## src/rtl/data_memory_arbiter_pkg.sv

```systemverilog
// -----------------------------------------------------------------------------
// data_memory_arbiter_pkg
// Shared types and constants for the two-port data memory arbiter.
//   arb_state_t   : arbiter FSM states (idle, locked to port 0, locked to port 1)
//   port_idx_t    : requester index (0 = processor, 1 = peripheral/loader)
//   ERR_READ_DATA : data returned for a read that failed the address check
// -----------------------------------------------------------------------------
package data_memory_arbiter_pkg;

    typedef enum logic [1:0] {
        ARB_IDLE  = 2'd0,
        ARB_LOCK0 = 2'd1,
        ARB_LOCK1 = 2'd2
    } arb_state_t;

    typedef logic port_idx_t;

    localparam logic [31:0] ERR_READ_DATA = 32'hDEADBEEF;

    function automatic port_idx_t other_port(input port_idx_t p);
        return ~p;
    endfunction

endpackage

```

## src/rtl/data_memory_arbiter_if.sv

```systemverilog
// -----------------------------------------------------------------------------
// data_memory_arbiter_if
// Bundles both requester ports and the data_memory side of the arbiter.
//   req/we/lock/addr/wdata[0|1] : requester -> arbiter
//   gnt/err/rvalid/rdata[0|1]   : arbiter -> requester
//   mem_write/mem_address/mem_write_data : arbiter -> data_memory
//   mem_read_data                        : data_memory -> arbiter
// Modport slave is the arbiter's view; master is the environment's view
// (both requesters and the memory).
// -----------------------------------------------------------------------------
interface data_memory_arbiter_if #(
    parameter int ADDR_W = 32,
    parameter int DATA_W = 32
);
    logic              req0,    req1;
    logic              we0,     we1;
    logic              lock0,   lock1;
    logic [ADDR_W-1:0] addr0,   addr1;
    logic [DATA_W-1:0] wdata0,  wdata1;
    logic              gnt0,    gnt1;
    logic              err0,    err1;
    logic              rvalid0, rvalid1;
    logic [DATA_W-1:0] rdata0,  rdata1;

    logic              mem_write;
    logic [ADDR_W-1:0] mem_address;
    logic [DATA_W-1:0] mem_write_data;
    logic [DATA_W-1:0] mem_read_data;

    modport slave (
        input  req0, req1, we0, we1, lock0, lock1, addr0, addr1, wdata0, wdata1,
        output gnt0, gnt1, err0, err1, rvalid0, rvalid1, rdata0, rdata1,
        output mem_write, mem_address, mem_write_data,
        input  mem_read_data
    );

    modport master (
        output req0, req1, we0, we1, lock0, lock1, addr0, addr1, wdata0, wdata1,
        input  gnt0, gnt1, err0, err1, rvalid0, rvalid1, rdata0, rdata1,
        input  mem_write, mem_address, mem_write_data,
        output mem_read_data
    );
endinterface

```

## src/rtl/mem_addr_check.sv

```systemverilog
// -----------------------------------------------------------------------------
// mem_addr_check
// Combinational byte-address check for one requester.
//   i_addr : byte address from the requester
//   o_err  : 1 when the address is not word aligned or lies beyond the memory
// -----------------------------------------------------------------------------
module mem_addr_check #(
    parameter int ADDR_W    = 32,
    parameter int MEM_WORDS = 1024
) (
    input  logic [ADDR_W-1:0] i_addr,
    output logic              o_err
);
    // One extra bit so the limit is representable even if it equals 2**ADDR_W.
    localparam logic [ADDR_W:0] BYTE_LIMIT = (ADDR_W+1)'(4 * MEM_WORDS);

    logic w_misaligned;
    logic w_out_of_range;

    assign w_misaligned   = (i_addr[1:0] != 2'b00);
    assign w_out_of_range = ({1'b0, i_addr} >= BYTE_LIMIT);
    assign o_err          = w_misaligned || w_out_of_range;
endmodule

```

## src/rtl/data_memory_arbiter.sv

```systemverilog
// -----------------------------------------------------------------------------
// data_memory_arbiter
// Shares the single-port data memory between the processor (port 0) and the
// peripheral/loader (port 1). Round-robin on contention, optional lock for
// bursts with an idle timeout, and address range/alignment checking.
//   clk   : system clock, rising edge
//   rst_n : synchronous reset, active low
//   bus   : data_memory_arbiter_if.slave (requester ports + memory side)
// Grants are combinational from the current requests; read responses come
// back one cycle after the grant, steered by a registered response tag.
// -----------------------------------------------------------------------------
module data_memory_arbiter
    import data_memory_arbiter_pkg::*;
#(
    parameter int ADDR_W       = 32,
    parameter int DATA_W       = 32,
    parameter int MEM_WORDS    = 1024,
    parameter int LOCK_TIMEOUT = 16
) (
    input  logic                  clk,
    input  logic                  rst_n,
    data_memory_arbiter_if.slave  bus
);
    localparam int CNT_W = $clog2(LOCK_TIMEOUT + 1);

    // Per-port views of the requester signals, indexed by port number.
    logic [1:0]        w_req, w_we, w_lock, w_err, w_gnt;
    logic [ADDR_W-1:0] w_addr  [2];
    logic [DATA_W-1:0] w_wdata [2];
    logic              w_gnt_any;
    port_idx_t         w_sel;
    port_idx_t         w_own;
    logic [DATA_W-1:0] w_rdata;

    arb_state_t        r_state;
    port_idx_t         r_ptr;
    logic [CNT_W-1:0]  r_cnt;
    logic [1:0]        r_rvalid;
    logic              r_rd_err;

    assign w_req      = {bus.req1,  bus.req0};
    assign w_we       = {bus.we1,   bus.we0};
    assign w_lock     = {bus.lock1, bus.lock0};
    assign w_addr[0]  = bus.addr0;
    assign w_addr[1]  = bus.addr1;
    assign w_wdata[0] = bus.wdata0;
    assign w_wdata[1] = bus.wdata1;

    for (genvar g = 0; g < 2; g++) begin : g_chk
        mem_addr_check #(
            .ADDR_W    (ADDR_W),
            .MEM_WORDS (MEM_WORDS)
        ) u_chk (
            .i_addr (w_addr[g]),
            .o_err  (w_err[g])
        );
    end

    // Grant selection. Held at zero during reset so nothing is committed.
    always_comb begin
        w_gnt = 2'b00;
        if (rst_n) begin
            case (r_state)
                ARB_IDLE: begin
                    if (w_req[0] && w_req[1]) w_gnt[r_ptr] = 1'b1;
                    else                      w_gnt        = w_req;
                end
                ARB_LOCK0: w_gnt[0] = w_req[0];
                ARB_LOCK1: w_gnt[1] = w_req[1];
                default:   w_gnt    = 2'b00;
            endcase
        end
    end

    assign w_gnt_any = |w_gnt;
    assign w_sel     = w_gnt[1];          // grant is one-hot, so bit 1 names the port
    assign w_own     = (r_state == ARB_LOCK1);

    assign bus.gnt0  = w_gnt[0];
    assign bus.gnt1  = w_gnt[1];
    assign bus.err0  = w_gnt[0] && w_err[0];
    assign bus.err1  = w_gnt[1] && w_err[1];

    // Memory side: idle drives address 0; errored writes are suppressed.
    assign bus.mem_address    = w_gnt_any ? w_addr[w_sel] : '0;
    assign bus.mem_write      = w_gnt_any && w_we[w_sel] && !w_err[w_sel];
    assign bus.mem_write_data = (w_gnt_any && w_we[w_sel]) ? w_wdata[w_sel] : '0;

    // Arbiter FSM: state, round-robin pointer and lock idle counter.
    always_ff @(posedge clk) begin
        if (!rst_n) begin
            r_state <= ARB_IDLE;
            r_ptr   <= 1'b0;
            r_cnt   <= '0;
        end else begin
            if (w_gnt_any) r_ptr <= other_port(w_sel);
            case (r_state)
                ARB_IDLE: begin
                    r_cnt <= '0;
                    if (w_gnt_any && w_lock[w_sel])
                        r_state <= w_sel ? ARB_LOCK1 : ARB_LOCK0;
                end
                ARB_LOCK0, ARB_LOCK1: begin
                    if (w_req[w_own]) begin
                        // Owner is always granted while locked.
                        r_cnt <= '0;
                        if (!w_lock[w_own]) r_state <= ARB_IDLE;
                    end else if (r_cnt == CNT_W'(LOCK_TIMEOUT - 1)) begin
                        // This idle cycle is the LOCK_TIMEOUT-th one: release.
                        r_state <= ARB_IDLE;
                        r_cnt   <= '0;
                        r_ptr   <= other_port(w_own);
                    end else begin
                        r_cnt <= r_cnt + 1'b1;
                    end
                end
                default: begin
                    r_state <= ARB_IDLE;
                    r_cnt   <= '0;
                end
            endcase
        end
    end

    // Response tag: which port gets next cycle's read data, and whether the
    // read failed its address check (then the memory data is replaced).
    always_ff @(posedge clk) begin
        if (!rst_n) begin
            r_rvalid <= 2'b00;
            r_rd_err <= 1'b0;
        end else begin
            r_rvalid <= w_gnt & ~w_we;
            r_rd_err <= w_gnt_any && w_err[w_sel];
        end
    end

    assign w_rdata     = r_rd_err ? DATA_W'(ERR_READ_DATA) : bus.mem_read_data;
    assign bus.rvalid0 = r_rvalid[0];
    assign bus.rvalid1 = r_rvalid[1];
    assign bus.rdata0  = r_rvalid[0] ? w_rdata : '0;
    assign bus.rdata1  = r_rvalid[1] ? w_rdata : '0;
endmodule
```

## src/flat_wrapper.sv

```systemverilog
// flat-port wrapper written by rule: the top's interface ports become plain ports
module data_memory_arbiter_flat import data_memory_arbiter_pkg::*;
#(
    parameter int ADDR_W       = 32,
    parameter int DATA_W       = 32,
    parameter int MEM_WORDS    = 1024,
    parameter int LOCK_TIMEOUT = 16
)
  (clk, rst_n, bus_req0, bus_req1, bus_we0, bus_we1, bus_lock0, bus_lock1, bus_addr0, bus_addr1, bus_wdata0, bus_wdata1, bus_gnt0, bus_gnt1, bus_err0, bus_err1, bus_rvalid0, bus_rvalid1, bus_rdata0, bus_rdata1, bus_mem_write, bus_mem_address, bus_mem_write_data, bus_mem_read_data);
  data_memory_arbiter_if #(.ADDR_W(ADDR_W), .DATA_W(DATA_W)) bus_i ();
  input  logic clk;
  input  logic rst_n;
  input wire logic [$bits(bus_i.req0)-1:0] bus_req0;
  input wire logic [$bits(bus_i.req1)-1:0] bus_req1;
  input wire logic [$bits(bus_i.we0)-1:0] bus_we0;
  input wire logic [$bits(bus_i.we1)-1:0] bus_we1;
  input wire logic [$bits(bus_i.lock0)-1:0] bus_lock0;
  input wire logic [$bits(bus_i.lock1)-1:0] bus_lock1;
  input wire logic [$bits(bus_i.addr0)-1:0] bus_addr0;
  input wire logic [$bits(bus_i.addr1)-1:0] bus_addr1;
  input wire logic [$bits(bus_i.wdata0)-1:0] bus_wdata0;
  input wire logic [$bits(bus_i.wdata1)-1:0] bus_wdata1;
  output wire logic [$bits(bus_i.gnt0)-1:0] bus_gnt0;
  output wire logic [$bits(bus_i.gnt1)-1:0] bus_gnt1;
  output wire logic [$bits(bus_i.err0)-1:0] bus_err0;
  output wire logic [$bits(bus_i.err1)-1:0] bus_err1;
  output wire logic [$bits(bus_i.rvalid0)-1:0] bus_rvalid0;
  output wire logic [$bits(bus_i.rvalid1)-1:0] bus_rvalid1;
  output wire logic [$bits(bus_i.rdata0)-1:0] bus_rdata0;
  output wire logic [$bits(bus_i.rdata1)-1:0] bus_rdata1;
  output wire logic [$bits(bus_i.mem_write)-1:0] bus_mem_write;
  output wire logic [$bits(bus_i.mem_address)-1:0] bus_mem_address;
  output wire logic [$bits(bus_i.mem_write_data)-1:0] bus_mem_write_data;
  input wire logic [$bits(bus_i.mem_read_data)-1:0] bus_mem_read_data;
  assign bus_i.req0 = bus_req0;
  assign bus_i.req1 = bus_req1;
  assign bus_i.we0 = bus_we0;
  assign bus_i.we1 = bus_we1;
  assign bus_i.lock0 = bus_lock0;
  assign bus_i.lock1 = bus_lock1;
  assign bus_i.addr0 = bus_addr0;
  assign bus_i.addr1 = bus_addr1;
  assign bus_i.wdata0 = bus_wdata0;
  assign bus_i.wdata1 = bus_wdata1;
  assign bus_gnt0 = bus_i.gnt0;
  assign bus_gnt1 = bus_i.gnt1;
  assign bus_err0 = bus_i.err0;
  assign bus_err1 = bus_i.err1;
  assign bus_rvalid0 = bus_i.rvalid0;
  assign bus_rvalid1 = bus_i.rvalid1;
  assign bus_rdata0 = bus_i.rdata0;
  assign bus_rdata1 = bus_i.rdata1;
  assign bus_mem_write = bus_i.mem_write;
  assign bus_mem_address = bus_i.mem_address;
  assign bus_mem_write_data = bus_i.mem_write_data;
  assign bus_i.mem_read_data = bus_mem_read_data;
  data_memory_arbiter #(.ADDR_W(ADDR_W), .DATA_W(DATA_W), .MEM_WORDS(MEM_WORDS), .LOCK_TIMEOUT(LOCK_TIMEOUT)) u_core (.clk(clk), .rst_n(rst_n), .bus(bus_i));
endmodule
```

## config.mk

```make
export PLATFORM = ihp-sg13g2
export DESIGN_NAME = data_memory_arbiter_flat
export DESIGN_NICKNAME = d
export VERILOG_FILES = /design/src/rtl/data_memory_arbiter_pkg.sv /design/src/rtl/data_memory_arbiter_if.sv /design/src/rtl/mem_addr_check.sv /design/src/rtl/data_memory_arbiter.sv /design/src/flat_wrapper.sv
export SDC_FILE = /design/constraint.sdc
export NUM_CORES = 1
export LEC_CHECK = 0
export BUFFER_PORTS_ARGS = -buffer_cell sg13g2_buf_4
export CELL_PAD_IN_SITES_DETAIL_PLACEMENT = 0
export CELL_PAD_IN_SITES_GLOBAL_PLACEMENT = 1
export CORE_MARGIN = 25
export CORE_UTILIZATION = 24
export CTS_CLUSTER_DIAMETER = 100
export CTS_CLUSTER_SIZE = 6
export DETAILED_ROUTE_END_ITERATION = 8
export GPL_TIMING_DRIVEN = 1
export HOLD_SLACK_MARGIN = 0.15
export PLACE_DENSITY = 0.9
export SKIP_CTS_REPAIR_TIMING = 1
export SLEW_MARGIN = 40
export SYNTH_ARGS = -nofsm -noshare
export SYNTH_HDL_FRONTEND = slang
export SYNTH_SLANG_ARGS = --single-unit
```

## constraint.sdc

```tcl
create_clock -name clk -period 2.4 [get_ports clk]
set_input_delay 0.36 -clock clk [delete_from_list [all_inputs] [get_ports clk]]
set_output_delay 0.36 -clock clk [all_outputs]
set_load 0.1 [all_outputs]
```

## ihp-sg13g2_excerpts/config.mk

```make
# Some lines of ihp-sg13g2/config.mk
# A value set with ?= is a default, which the design's own settings replace.
export DONT_USE_CELLS += \
sg13g2_lgcp_1 \
sg13g2_sighold \
sg13g2_slgcp_1 \
sg13g2_dfrbp_2
export MIN_ROUTING_LAYER    ?= Metal2
export MAX_ROUTING_LAYER    ?= Metal5
```

## ihp-sg13g2_excerpts/tech.lef

```lef
# Some lines of ihp-sg13g2/lef/sg13g2_tech.lef
LAYER Metal1
  TYPE ROUTING ;
  DIRECTION HORIZONTAL ;
  PITCH 0.42 ;
  WIDTH 0.16 ;
END Metal1
LAYER Metal2
  TYPE ROUTING ;
  DIRECTION VERTICAL ;
  PITCH 0.48 ;
  WIDTH 0.20 ;
END Metal2
LAYER Metal3
  TYPE ROUTING ;
  DIRECTION HORIZONTAL ;
  PITCH 0.42 ;
  WIDTH 0.20 ;
END Metal3
LAYER Metal4
  TYPE ROUTING ;
  DIRECTION VERTICAL ;
  PITCH 0.48 ;
  WIDTH 0.20 ;
END Metal4
LAYER Metal5
  TYPE ROUTING ;
  DIRECTION HORIZONTAL ;
  PITCH 0.42 ;
  WIDTH 0.20 ;
END Metal5
# Some lines of ihp-sg13g2/lef/sg13g2_stdcell.lef
SITE CoreSite
  CLASS CORE ;
  SIZE 0.48 BY 3.78 ;
END CoreSite
```

## ihp-sg13g2_excerpts/setRC.tcl

```tcl
# Some lines of ihp-sg13g2/setRC.tcl
# kohm/um and pF/um, for estimates until the routed wires are extracted.
set_layer_rc -layer Metal2 -resistance 2.53519E-03 -capacitance 1.69121E-04
set_layer_rc -layer Metal3 -resistance 1.54329E-03 -capacitance 1.82832E-04
set_layer_rc -layer Metal4 -resistance 6.31424E-04 -capacitance 1.66454E-04
set_layer_rc -layer Metal5 -resistance 6.84051E-04 -capacitance 8.57431E-05
set_wire_rc -signal -resistance 2.07259E-03 -capacitance 1.73072E-04
set_wire_rc -clock -resistance 2.48603E-03 -capacitance 1.44812E-04
```

## ihp-sg13g2_excerpts/cells.lib

```liberty
/* An excerpt, not the whole library; the values are those that the flow read. It holds, for a
   selection of cell families, the type with the most instances after synthesis of the first run.
   Some cells of the worst setup path after synthesis of the first run are included. Delay tables
   are given for some arcs of that path, cut to the rows and columns near its slews and loads. Of an
   arc's conditions, only those that set its delay on the path are kept. Other cells, attributes and
   tables are omitted. */
/* ihp-sg13g2/lib/sg13g2_stdcell_typ_1p20V_25C.lib */
library (sg13g2_stdcell_typ_1p20V_25C) {
  delay_model : table_lookup;
  capacitive_load_unit (1,pf);
  leakage_power_unit : "1pW";
  time_unit : "1ns";
  voltage_unit : "1V";
  nom_temperature : 25;
  nom_voltage : 1.2;
  operating_conditions (sg13g2_stdcell_typ_1p20V_25C) {
    process : 1;
    temperature : 25;
    voltage : 1.2;
  }
  lu_table_template (TIMING_DELAY_7x7ds1) {
    variable_1 : input_net_transition;
    variable_2 : total_output_net_capacitance;
  }
  cell (sg13g2_a21oi_2) {
    area : 14.5152;
    cell_leakage_power : 228.946;
    pin (Y) {
      direction : "output";
      function : "!((A1*A2)+B1)";
      max_capacitance : 0.6;
    }
    pin (A1) {
      direction : "input";
      capacitance : 0.00581304;
      rise_capacitance : 0.00575811;
      fall_capacitance : 0.00586796;
    }
    pin (A2) {
      direction : "input";
      capacitance : 0.00608028;
      rise_capacitance : 0.00617136;
      fall_capacitance : 0.0059892;
    }
    pin (B1) {
      direction : "input";
      capacitance : 0.00564011;
      rise_capacitance : 0.00578165;
      fall_capacitance : 0.00549856;
    }
  }
  cell (sg13g2_a22oi_1) {
    area : 10.8486;
    pin (Y) {
      direction : "output";
      function : "!((A1*A2)+(B1*B2))";
      max_capacitance : 0.3;
      timing () {
        related_pin : "B1";
        timing_sense : negative_unate;
        timing_type : combinational;
        when : "(A1 * !A2)";
        cell_fall (TIMING_DELAY_7x7ds1) {
          index_1 ("0.174, 0.3294, 0.6408");
          index_2 ("0.001, 0.0234");
          values ( \
            "0.0807496, 0.201356", \
            "0.101953, 0.253105", \
            "0.129183, 0.333669" \
          );
        }
      }
    }
    pin (A1) {
      direction : "input";
      capacitance : 0.00310361;
      rise_capacitance : 0.00308057;
      fall_capacitance : 0.00312665;
    }
    pin (A2) {
      direction : "input";
      capacitance : 0.00309569;
      rise_capacitance : 0.00314706;
      fall_capacitance : 0.00304433;
    }
    pin (B1) {
      direction : "input";
      capacitance : 0.00303787;
      rise_capacitance : 0.00317505;
      fall_capacitance : 0.0029007;
    }
    pin (B2) {
      direction : "input";
      capacitance : 0.00301539;
      rise_capacitance : 0.00307879;
      fall_capacitance : 0.002952;
    }
  }
  cell (sg13g2_buf_1) {
    area : 7.2576;
    pin (X) {
      direction : "output";
      function : "A";
      max_capacitance : 0.3;
      timing () {
        related_pin : "A";
        timing_sense : positive_unate;
        timing_type : combinational;
        cell_rise (TIMING_DELAY_7x7ds1) {
          index_1 ("0.0186, 0.0966");
          index_2 ("0.108, 0.18");
          values ( \
            "0.350969, 0.551218", \
            "0.385024, 0.585176" \
          );
        }
      }
    }
    pin (A) {
      direction : "input";
      capacitance : 0.00226339;
      rise_capacitance : 0.00229273;
      fall_capacitance : 0.00223405;
    }
  }
  cell (sg13g2_inv_2) {
    area : 7.2576;
    pin (Y) {
      direction : "output";
      function : "!(A)";
      max_capacitance : 0.6;
      timing () {
        related_pin : "A";
        timing_sense : negative_unate;
        timing_type : combinational;
        cell_rise (TIMING_DELAY_7x7ds1) {
          index_1 ("0.0186, 0.0966");
          index_2 ("0.001, 0.0468");
          values ( \
            "0.0178818, 0.0843021", \
            "0.0336635, 0.126716" \
          );
        }
      }
    }
    pin (A) {
      direction : "input";
      capacitance : 0.00567488;
      rise_capacitance : 0.0057764;
      fall_capacitance : 0.00557335;
    }
  }
  cell (sg13g2_nand2_1) {
    area : 7.2576;
    cell_leakage_power : 81.2456;
    pin (Y) {
      direction : "output";
      function : "!(A*B)";
      max_capacitance : 0.3;
    }
    pin (A) {
      direction : "input";
      capacitance : 0.00288593;
      rise_capacitance : 0.00292764;
      fall_capacitance : 0.00284422;
    }
    pin (B) {
      direction : "input";
      capacitance : 0.00297812;
      rise_capacitance : 0.00309603;
      fall_capacitance : 0.0028602;
    }
  }
  cell (sg13g2_nand2b_2) {
    area : 14.5152;
    pin (Y) {
      direction : "output";
      function : "!(!A_N*B)";
      max_capacitance : 0.6;
      timing () {
        related_pin : "A_N";
        timing_sense : positive_unate;
        timing_type : combinational;
        cell_fall (TIMING_DELAY_7x7ds1) {
          index_1 ("0.0186, 0.0966");
          index_2 ("0.001, 0.0468");
          values ( \
            "0.0842136, 0.188233", \
            "0.122387, 0.226631" \
          );
        }
      }
    }
    pin (A_N) {
      direction : "input";
      capacitance : 0.00219968;
      rise_capacitance : 0.00223209;
      fall_capacitance : 0.00216728;
    }
    pin (B) {
      direction : "input";
      capacitance : 0.00561566;
      rise_capacitance : 0.00570838;
      fall_capacitance : 0.00552294;
    }
  }
  cell (sg13g2_nor2b_1) {
    area : 9.072;
    cell_leakage_power : 130.258;
    pin (Y) {
      direction : "output";
      function : "!(A+!B_N)";
      max_capacitance : 0.3;
    }
    pin (A) {
      direction : "input";
      capacitance : 0.00292348;
      rise_capacitance : 0.00299738;
      fall_capacitance : 0.00284958;
    }
    pin (B_N) {
      direction : "input";
      capacitance : 0.00226593;
      rise_capacitance : 0.00229613;
      fall_capacitance : 0.00223574;
    }
  }
  cell (sg13g2_o21ai_1) {
    area : 9.072;
    pin (Y) {
      direction : "output";
      function : "!((A1+A2)*B1)";
      max_capacitance : 0.3;
      timing () {
        related_pin : "A2";
        timing_sense : negative_unate;
        timing_type : combinational;
        cell_fall (TIMING_DELAY_7x7ds1) {
          index_1 ("0.0186, 0.0966");
          index_2 ("0.001, 0.0234, 0.039");
          values ( \
            "0.0393224, 0.133673, 0.19786", \
            "0.0625656, 0.168741, 0.233757" \
          );
        }
      }
    }
    pin (A1) {
      direction : "input";
      capacitance : 0.00337155;
      rise_capacitance : 0.00346418;
      fall_capacitance : 0.00327892;
    }
    pin (A2) {
      direction : "input";
      capacitance : 0.0033406;
      rise_capacitance : 0.00352754;
      fall_capacitance : 0.00315366;
    }
    pin (B1) {
      direction : "input";
      capacitance : 0.00320963;
      rise_capacitance : 0.00329962;
      fall_capacitance : 0.00311964;
    }
  }
}
```

=== Cells and area after synthesis of the first run, for the excerpt's cell types ===
{| class="wikitable"
|+ Instances and area
! cell !! number !! area of all instances (um^2)
|-
| nand2_1 || 114 || 827.4
|-
| nor2b_1 || 51 || 462.7
|-
| a21oi_2 || 30 || 435.5
|-
| buf_1 || 16 || 116.1
|-
| a22oi_1 || 11 || 119.3
|-
| o21ai_1 || 5 || 45.4
|-
| inv_2 || 2 || 14.5
|-
| nand2b_2 || 1 || 14.5
|-
| other types (24) || 152 || 1930.5
|-
| total || 382 || 3965.9
|}

=== Worst setup path after synthesis of the first run, arc by arc ===
OpenSTA, ideal clock, no wires.

* Path type: input port to output port
* Input arrival: 0.3600 ns

{| class="wikitable"
|+ Arc by arc
! cell !! timing arc !! edge in and out !! input slew (ns) !! load (pF) !! arc delay (ns)
|-
| nor2b_2 || B_N->Y || rise->rise || 0.0000 || 0.0087 || 0.0923
|-
| o21ai_1 || A2->Y || rise->fall || 0.0634 || 0.0026 || 0.0598
|-
| buf_2 || A->X || fall->fall || 0.0388 || 0.0181 || 0.0935
|-
| nand2b_2 || A_N->Y || fall->fall || 0.0410 || 0.0145 || 0.1259
|-
| inv_2 || A->Y || fall->rise || 0.0594 || 0.0086 || 0.0394
|-
| buf_1 || A->X || rise->rise || 0.0324 || 0.1286 || 0.4142
|-
| a22oi_1 || B1->Y || rise->fall || 0.5282 || 0.0028 || 0.1344
|-
| inv_1 || A->Y || fall->rise || 0.1132 || 0.1000 || 0.3504
|}

* Data arrival time: 1.6699 ns
* Required time: 2.0400 ns
* Slack: 0.3701 ns

==> qor.yml, run 1 <==
final_layout:
  synthToLayoutAreaGrowth_pct: 112
  final_common_cell: "buf_4"
  n_antenna_cell: 0
  drive_above_1_share_pct: 47.8
  stdcell_count: 711
  nNetsFinal: 880
  fill_cells: 927
  final_cell_mix: "buf_4, nand2_1, nor2b_1, buf_1, nor2_1"
floorplanning:
  die_h_um: 179
  initial_core_util_pct: 24.9
  core_sq_mm: 0.0159
  pin_count: 303
  taps: 0
  dieArea_sq_mm: 0.0319
  die-width_um: 179
  rows: 33
clock_network:
  clockRootBuffer: "buf_4"
  clk_pin_slew_ns: 0.04
  insertion_delay_ns: 0.17
  cts_tree: "done"
  htreeDepth: 1
  cts_buffer_depth: 2
  cts.sinks: 11
  numCtsBuffers: 3
sta:
  period_needed_ns: 2.13
  setup-tns-final_ns: 0
  rsz0062_at_grt: "false"
  slew-limit-headroom_pct: 88.7
  max_freq_mhz: 469
  slew_violations: 0
  hold_violations: 0
  setup_viol: 0
  period_share_pct: 88.8
  worst_pin_slew_ns: 0.284
  final.setup_skew_ns: 0.000968
  drv_fanout: 0
flow_run:
  cap_violations: 0
route:
  dr.pass1.iters: 4
  antenna_left: 0
  remaining_drc_errors: 0
  vias_per_cell: 5.02
  wl_per_cell_um: 31.6
  drt-initial-drc-count: 149
  vias: 3569
  wl_um: 22500
placement:
  dp_cells: 707
  dp_hpwl_um: 20900
  gp_congestion: 0.657
  port_buffers: 302
hold_path:
  worstHoldStart: "u_core.r_cnt[0]$_SDFF_PP0_"
  min_path_type: "reg2reg"
global_routing:
  grt_first_pass_wirelength_um: 30900
  grt_pass1_vias: 3711
  grt_max_degree: 9
  track_usage_pct: 9.11
  antenna_found_initial: 0
  grt_overflow_total: 0
critical_path:
  crit_path_start: "bus_req0"
  end_kind: "output pin"
  crit_fanout: 8
  reg2reg_from: "u_core.r_state[1]$_SDFFE_PN0P_"
  crit_required_ns: 2.04
  crit_arrival_ns: 1.77
  worstSetupPathType: "in2out"
  cp-start-kind: "primary input"
power:
  power_leakage_nw: 559
  power_density_mw_per_mm2: 146
  clock_power_share_pct: 7.1
  p_sw_share_pct: 50.7
  internal-power_uw: 605
  p_switching_uw: 622
  p_comb_share_pct: 71.7
  seqPwrFrac_pct: 21.1
  power_mw: 1.23
  peakVddDrop_mv: 2.98
synthesis:
  syn_inst: 382
  synth_seq_cells: 11
  syn_area_sq_mm: 0.00397
  ys.flop_type: "dfrbpq_1"
  synth.avg_cell_area_sq_um: 10.4
  synthDistinctLibCells: 32
  ys_warn_count: 1
  ys_seq_area_share_pct: 13.6
run_status:
  outcome: "finished, final reports clean"
-- flip-flops by register name, summed over array words and instances (netlist names) --
| register | cells |
|---|---|
| u_core.r_cnt | 5 |
| u_core.r_ptr | 1 |
| u_core.r_rd_err | 1 |
| u_core.r_rvalid | 2 |
| u_core.r_state | 2 |
-- logic make-up after synthesis --
family                 count (synthesis)  share of synthesized area (%)
AND/OR/NAND/NOR                      249                           51.5
AO/OA/AOI/OAI                         74                           21.6
buffers and inverters                 43                           11.5
flip-flops                            11                           13.6
XOR/XNOR                               3                           1.10
multiplexers                           1                          0.458
other                                  1                          0.183
-- cells in the mapped netlist (2+ instances only) --
master	number	area (sq um)
a21oi_1	27	245
a21oi_2	30	435
a22oi_1	11	119
and2_1	16	145
and4_1	2	29.0
buf_1	16	116
buf_16	3	136
buf_2	7	63.5
buf_8	2	47.2
dfrbpq_1	11	539
inv_1	12	65.3
inv_2	2	14.5
nand2_1	114	827
nand3_1	4	36.3
nand4_1	4	43.5
nor2_1	38	276
nor2b_1	51	463
nor2b_2	2	25.4
nor4_1	10	109
o21ai_1	5	45.4
or2_1	2	18.1
or3_1	2	25.4
xor2_1	2	29.0
-- worst max-delay path, cell delays in order --
cell and delay (ns):
buf_4 0.07, nor2b_2 0.12, a21o_1 0.23, nand2b_2 0.12
inv_2 0.10, a22oi_1 0.09, buf_1 0.16, buf_1 0.22
a21oi_2 0.10, buf_4 0.18
-- through the flow --
| step | util [%] | instance area, sq um | worst slack, ns | hold WS, ns |
|---|---|---|---|---|
| 2_1_floorplan | - | 4040 | 0.370 | 0.278 |
| 3_3_place_gp | 52.4 | 8350 | 0.350 | 0.291 |
| 3_5_place_dp | 52.4 | 8350 | 0.266 | 0.307 |
| 4_1_cts | 52.7 | 8400 | 0.261 | 0.316 |
| 5_1_grt | 52.7 | 8400 | 0.121 | 0.312 |
| 6_report | 52.7 | 8400 | 0.269 | 0.319 |
-- path summary, 6_finish.rpt --
check	cells past startpoint	slack (ns)	to
max reg2reg	6	1.08	u_core.r_rd_err$_SDFF_PN0_
max	10	0.27	bus_mem_write_data[11]
min reg2reg	1	0.32	u_core.r_cnt[0]$_SDFF_PP0_
min	1	0.32	u_core.r_cnt[0]$_SDFF_PP0_
-- power by group through the flow --
stage                     Combinational (mW)  Sequential [mW]  Clock, mW
after floorplan                        0.550            0.266          0
after global routing                   0.919            0.260     0.0956
final                                  0.881            0.259     0.0874
after CTS                              0.883            0.259     0.0900
after detailed placement               0.881            0.262          0
after global placement                 0.875            0.262          0
-- area by class of cell --
class                      count  area (sq um)  area share (%)
clock inverter                 1          5.44          0.0648
tie                           11          79.8           0.951
timing repair buffer         344          4690            55.8
clock buffer                   3          43.5           0.518
multi-input combinational    327          2960            35.3
sequential                    11           539            6.42
inverter                      14          79.8           0.951
-- per-layer routing --
metal | up-vias | routed length [um] | GRT usage (%)
Metal2 | 1617 | 10400 | 21.1
Metal5 | - | 0 | 0
Metal1 | 1893 | - | -
Metal3 | 59 | 11600 | 15.9
Metal4 | 0 | 442 | 0
(Power assumes the default switching activity.)
==> run 2: changes to the inputs <==
--- a/config.mk
+++ b/config.mk
@@ -6,7 +6,7 @@
 export NUM_CORES = 1
 export LEC_CHECK = 0
 export BUFFER_PORTS_ARGS = -buffer_cell sg13g2_buf_4
-export CELL_PAD_IN_SITES_DETAIL_PLACEMENT = 0
+export CELL_PAD_IN_SITES_DETAIL_PLACEMENT = 1
 export CELL_PAD_IN_SITES_GLOBAL_PLACEMENT = 1
 export CORE_MARGIN = 25
 export CORE_UTILIZATION = 24
==> qor.yml, run 2 (synthesis gave the netlist of run 1 again) <==
run_status:
  outcome: "finished, final reports clean"
placement:
  dp_cells: 707  # unchanged
  gp_congestion: 0.657  # unchanged
  dp_hpwl_um: 23300  # +11%
  port_buffers: 302  # unchanged
clock_network:
  cts.sinks: 11  # unchanged
  htreeDepth: 1  # unchanged
  clockRootBuffer: "buf_4"
  insertion_delay_ns: 0.17  # about the same
  cts_tree: "done"
  numCtsBuffers: 3  # unchanged
  cts_buffer_depth: 2  # unchanged
  clk_pin_slew_ns: 0.04  # about the same
critical_path:
  crit_required_ns: 2.04  # about the same
  crit_fanout: 8  # unchanged
  crit_path_frequent_cell: "buf_1"
  path_cells: "buf_4 > nor2b_2 > a21o_1 > buf_1 > buf_1 > buf_1 > nand2_1 > a21oi_1 > buf_4"
  end_kind: "output pin"
  cp-start-kind: "primary input"
  worstSetupPathType: "in2out"
  critPathTopFamily: "buffers and inverters"
  slowest_delay_ns: 0.23  # about the same
  path_buf_inv: 5  # unchanged
  cpMaxStageDelayCell: "a21o_1"
  crit_arrival_ns: 1.76  # about the same
hold_path:
  min_path_type: "in2reg"
final_layout:
  drive_above_1_share_pct: 47.8  # unchanged
  nNetsFinal: 880  # unchanged
  n_antenna_cell: 0  # unchanged
  stdcell_count: 711  # unchanged
  largest_reg_flops: 5  # unchanged
  final_cell_mix: "buf_4, nand2_1, nor2b_1, buf_1, nor2_1"
  post-route-util_pct: 52.7  # unchanged
  regMostFlops: "u_core.r_cnt"
  largestRegisters: "u_core.r_cnt x5, u_core.r_rvalid x2, u_core.r_state x2"
  synthToLayoutAreaGrowth_pct: 112  # unchanged
  final_common_cell: "buf_4"
global_routing:
  grt_first_pass_wirelength_um: 34300  # +11%
  grt_pass1_vias: 3907  # +5.3%
  grt_max_degree: 9  # unchanged
  grt_overflow_total: 0  # unchanged
  track_usage_pct: 10.2  # +1.1 points
  antenna_found_initial: 0  # unchanged
floorplanning:
  die-width_um: 179  # unchanged
  pin_count: 303  # unchanged
  core_sq_mm: 0.0159  # unchanged
  die_h_um: 179  # unchanged
  dieArea_sq_mm: 0.0319  # unchanged
  taps: 0  # unchanged
  rows: 33  # unchanged
  initial_core_util_pct: 24.9  # unchanged
sta:
  worst_pin_slew_ns: 0.289  # +0.00526 ns
  setup_viol: 0  # unchanged
  final.setup_skew_ns: 0.000778  # -0.000190 ns
  slew-limit-headroom_pct: 88.5  # -0.21 points
  period_share_pct: 88.2  # -0.61 points
  setup-tns-final_ns: 0  # unchanged
  drv_fanout: 0  # unchanged
  period_needed_ns: 2.12  # -0.0147 ns
  slew_violations: 0  # unchanged
  hold_violations: 0  # unchanged
  rsz0062_at_grt: "false"
  max_freq_mhz: 472  # +0.69%
route:
  vias: 3611  # +1.2%
  remaining_drc_errors: 0  # unchanged
  drt-initial-drc-count: 162  # +8.7%
  vias_per_cell: 5.08  # +1.2%
  antenna_left: 0  # unchanged
  wl_per_cell_um: 35.0  # +11%
  dr.pass1.iters: 4  # unchanged
  wl_um: 24900  # +11%
flow_run:
  cap_violations: 0  # unchanged
power:
  power_leakage_nw: 476  # -15%
  power_density_mw_per_mm2: 147  # +0.84%
  peakVddDrop_mv: 2.95  # -0.79%
  power_mw: 1.24  # +0.84%
-- run 2: cell counts in the layout (fill, tap and decap cells not counted) --
Identical to the previous run, type by type.
-- run 2: metrics by stage --
| stage | hold slack [ns] | instance area (sq um) | worst slack [ns] |
|---|---|---|---|
| global placement | 0.291 | 8350 | 0.350 |
| global route | 0.312 | 8400 | 0.144 |
| finish | 0.319 | 8400 | 0.283 |
| floorplan | 0.278 | 4040 | 0.370 |
| detailed placement | 0.313 | 8350 | 0.267 |
| CTS | 0.319 | 8400 | 0.260 |
-- run 2: area by class of cell --
cell class | count | area, sq um
clock inverter | 1 | 5.44
tie | 11 | 79.8
timing repair buffer | 344 | 4690
fill | 1220 | 7530
multi-input combinational | 327 | 2960
sequential | 11 | 539
inverter | 14 | 79.8
clock buffer | 3 | 43.5
-- run 2: worst paths after layout --
| check | from | endpoint | slack [ns] | cells past startpoint |
|---|---|---|---|---|
| max | bus_req0 | bus_mem_address[7] | 0.28 | 9 |
| min | bus_we1 | u_core.r_rvalid[1]$_SDFF_PN0_ | 0.32 | 2 |
| max reg2reg | u_core.r_state[1]$_SDFFE_PN0P_ | u_core.r_rd_err$_SDFF_PN0_ | 1.07 | 6 |
| min reg2reg | u_core.r_cnt[4]$_SDFF_PP0_ | u_core.r_cnt[4]$_SDFF_PP0_ | 0.32 | 1 |
-- run 2: routing by layer --
metal	wire (um)	global-route usage [%]	vias up
Metal5	0	0	-
Metal4	686	0.488	0
Metal3	12300	17.0	60
Metal2	11900	24.1	1658
Metal1	-	-	1893
-- run 2: power breakdown --
part	internal, mW	switching [mW]	total (mW)
Clock	0.0472	0.0418	0.0893
Sequential	0.255	0.00441	0.259
Combinational	0.303	0.586	0.889
==> run 3: changes to the inputs <==
--- a/config.mk
+++ b/config.mk
@@ -9,13 +9,14 @@
 export CELL_PAD_IN_SITES_DETAIL_PLACEMENT = 1
 export CELL_PAD_IN_SITES_GLOBAL_PLACEMENT = 1
 export CORE_MARGIN = 25
-export CORE_UTILIZATION = 24
+export CORE_UTILIZATION = 25
+export CTS_BUF_LIST = sg13g2_buf_8
 export CTS_CLUSTER_DIAMETER = 100
 export CTS_CLUSTER_SIZE = 6
 export DETAILED_ROUTE_END_ITERATION = 8
 export GPL_TIMING_DRIVEN = 1
 export HOLD_SLACK_MARGIN = 0.15
-export PLACE_DENSITY = 0.9
+export PLACE_DENSITY = 0.94
 export SKIP_CTS_REPAIR_TIMING = 1
 export SLEW_MARGIN = 40
 export SYNTH_ARGS = -nofsm -noshare
==> qor.yml, run 3 (synthesis gave the netlist of run 1 again) <==
power:
  peakVddDrop_mv: 3.54  # +20%
  power_density_mw_per_mm2: 153  # +3.8%
  power_leakage_nw: 427  # -10%
  power_mw: 1.29  # +3.9%
final_layout:
  post-route-util_pct: 55.5  # +2.7 points
  synthToLayoutAreaGrowth_pct: 112  # about the same
  drive_above_1_share_pct: 48.0  # +0.20 points
  stdcell_count: 708  # -0.42%
  final_common_cell: "buf_4"
  regMostFlops: "u_core.r_cnt"
  final_cell_mix: "buf_4, nand2_1, nor2b_1, buf_1, nor2_1"
  largestRegisters: "u_core.r_cnt x5, u_core.r_rvalid x2, u_core.r_state x2"
  n_antenna_cell: 0  # unchanged
  nNetsFinal: 877  # -0.34%
  fill_cells: 1156  # -5.2%
  largest_reg_flops: 5  # unchanged
floorplanning:
  dieArea_sq_mm: 0.0310  # -2.9%
  die_h_um: 176  # -1.5%
  rows: 32  # -3.0%
  core_sq_mm: 0.0152  # -4.9%
  taps: 0  # unchanged
  pin_count: 303  # unchanged
  die-width_um: 176  # -1.5%
  initial_core_util_pct: 26.2  # +1.3 points
flow_run:
  cap_violations: 0  # unchanged
clock_network:
  clk_pin_slew_ns: 0.03  # about the same
  cts_tree: "done"
  clockRootBuffer: "buf_8"
  numCtsBuffers: 3  # unchanged
  cts_buffer_depth: 2  # unchanged
  cts.sinks: 11  # unchanged
  insertion_delay_ns: 0.12  # -0.05 ns
  htreeDepth: 1  # unchanged
route:
  dr.pass1.iters: 4  # unchanged
  wl_per_cell_um: 34.8  # -0.66%
  top_layer: "Metal4"
  wl_um: 24600  # -1.1%
  antenna_left: 0  # unchanged
  drt-metal2-wl_um: 11300  # -5.2%
  wl_metal4_um: 512  # -25%
  vias: 3665  # +1.5%
  drt-initial-drc-count: 238  # +47%
  wl_metal3_um: 12800  # +4.3%
  remaining_drc_errors: 0  # unchanged
  vias_per_cell: 5.18  # +1.9%
hold_path:
  whs_endpoint: "u_core.r_cnt[4]$_SDFF_PP0_"
  whs_path_depth: 1  # -1
  worstHoldStart: "u_core.r_cnt[4]$_SDFF_PP0_"
  min_path_type: "reg2reg"
global_routing:
  grt_overflow_total: 0  # unchanged
  grt_max_degree: 9  # unchanged
  grt_first_pass_wirelength_um: 34200  # -0.27%
  antenna_found_initial: 0  # unchanged
  grt_pass1_vias: 3907  # unchanged
  track_usage_pct: 10.3  # +0.12 points
sta:
  slew-limit-headroom_pct: 88.3  # -0.20 points
  fin_hold_ws_ns: 0.301  # -0.0186 ns
  hold_violations: 0  # unchanged
  max_freq_mhz: 474  # +0.33%
  rsz0062_at_grt: "false"
  final.setup_skew_ns: 0.000524  # -0.000254 ns
  period_share_pct: 87.9  # -0.29 points
  drv_fanout: 0  # unchanged
  worst_pin_slew_ns: 0.294  # +0.00507 ns
  slew_violations: 0  # unchanged
  setup-tns-final_ns: 0  # unchanged
  setup_viol: 0  # unchanged
  period_needed_ns: 2.11  # -0.00695 ns
placement:
  dp_cells: 704  # -0.42%
  gp_congestion: 0.655  # -0.29%
  dp_hpwl_um: 22900  # -1.9%
  port_buffers: 302  # unchanged
critical_path:
  cp-start-kind: "primary input"
  crit_required_ns: 2.04  # about the same
  worstSetupPathType: "in2out"
  r2r_end: "u_core.r_rd_err$_SDFF_PN0_"
  end_kind: "output pin"
  reg2reg_from: "u_core.r_state[1]$_SDFFE_PN0P_"
  worst_r2r_path_depth: 5  # -1
  reg2reg_setup_slack_ns: 1.26  # +0.19 ns
  crit_arrival_ns: 1.75  # about the same
  crit_fanout: 8  # unchanged
run_status:
  outcome: "finished, final reports clean"
## run 3: cell count changes in the layout (fill, tap and decap cells not counted), sizes merged
cell and change:
buf -3
## run 3: through the flow
stage / area, sq um / setup WS [ns]
after floorplan: 4040 / 0.370
after global placement: 8330 / 0.371
after detailed placement: 8330 / 0.304
after CTS: 8400 / 0.296
after global routing: 8400 / 0.196
final: 8400 / 0.290
## run 3: routing by layer
metal   vias to the layer above  GRT usage, %
Metal1                     1886             -
Metal2                     1717          23.3
Metal3                       62          18.4
Metal4                        0             0
Metal5                        -             0
## run 3: report_power, final
group          total [mW]  switching [mW]  internal, mW
Sequential          0.261         0.00501         0.256
Clock               0.137          0.0438        0.0932
Combinational       0.887           0.585         0.302
Total                1.29           0.634         0.651
## run 3: layout make-up
class | instances | area (sq um) | area share, %
clock buffers | 3 | 70.8 | 0.842
inverters | 14 | 79.8 | 0.950
repair buffers | 341 | 4670 | 55.5
clock inverters | 1 | 5.44 | 0.0648
tie cells | 11 | 79.8 | 0.950
multi-input cells | 327 | 2960 | 35.3
flip-flops and latches | 11 | 539 | 6.41
## run 3: how the worst max path moves through the flow
stage | startpoint | endpoint | slack, ns | depth (start not counted)
detailed placement | bus_req0 | bus_mem_write_data[27] | 0.30 | 9
CTS | bus_req0 | bus_mem_write_data[27] | 0.30 | 9
finish | bus_req0 | bus_mem_write_data[27] | 0.29 | 9
floorplan | bus_req0 | bus_mem_address[13] | 0.37 | 8
global placement | bus_req0 | bus_mem_address[0] | 0.37 | 9
global route | bus_req0 | bus_mem_address[5] | 0.20 | 9
## run 3: worst max-delay path: stages
cell     delay, ns
buf_4         0.07
nor2b_2       0.12
a21o_1        0.22
buf_1         0.19
buf_1         0.19
buf_1         0.20
nand2_1       0.12
a21oi_2       0.09
buf_4         0.19
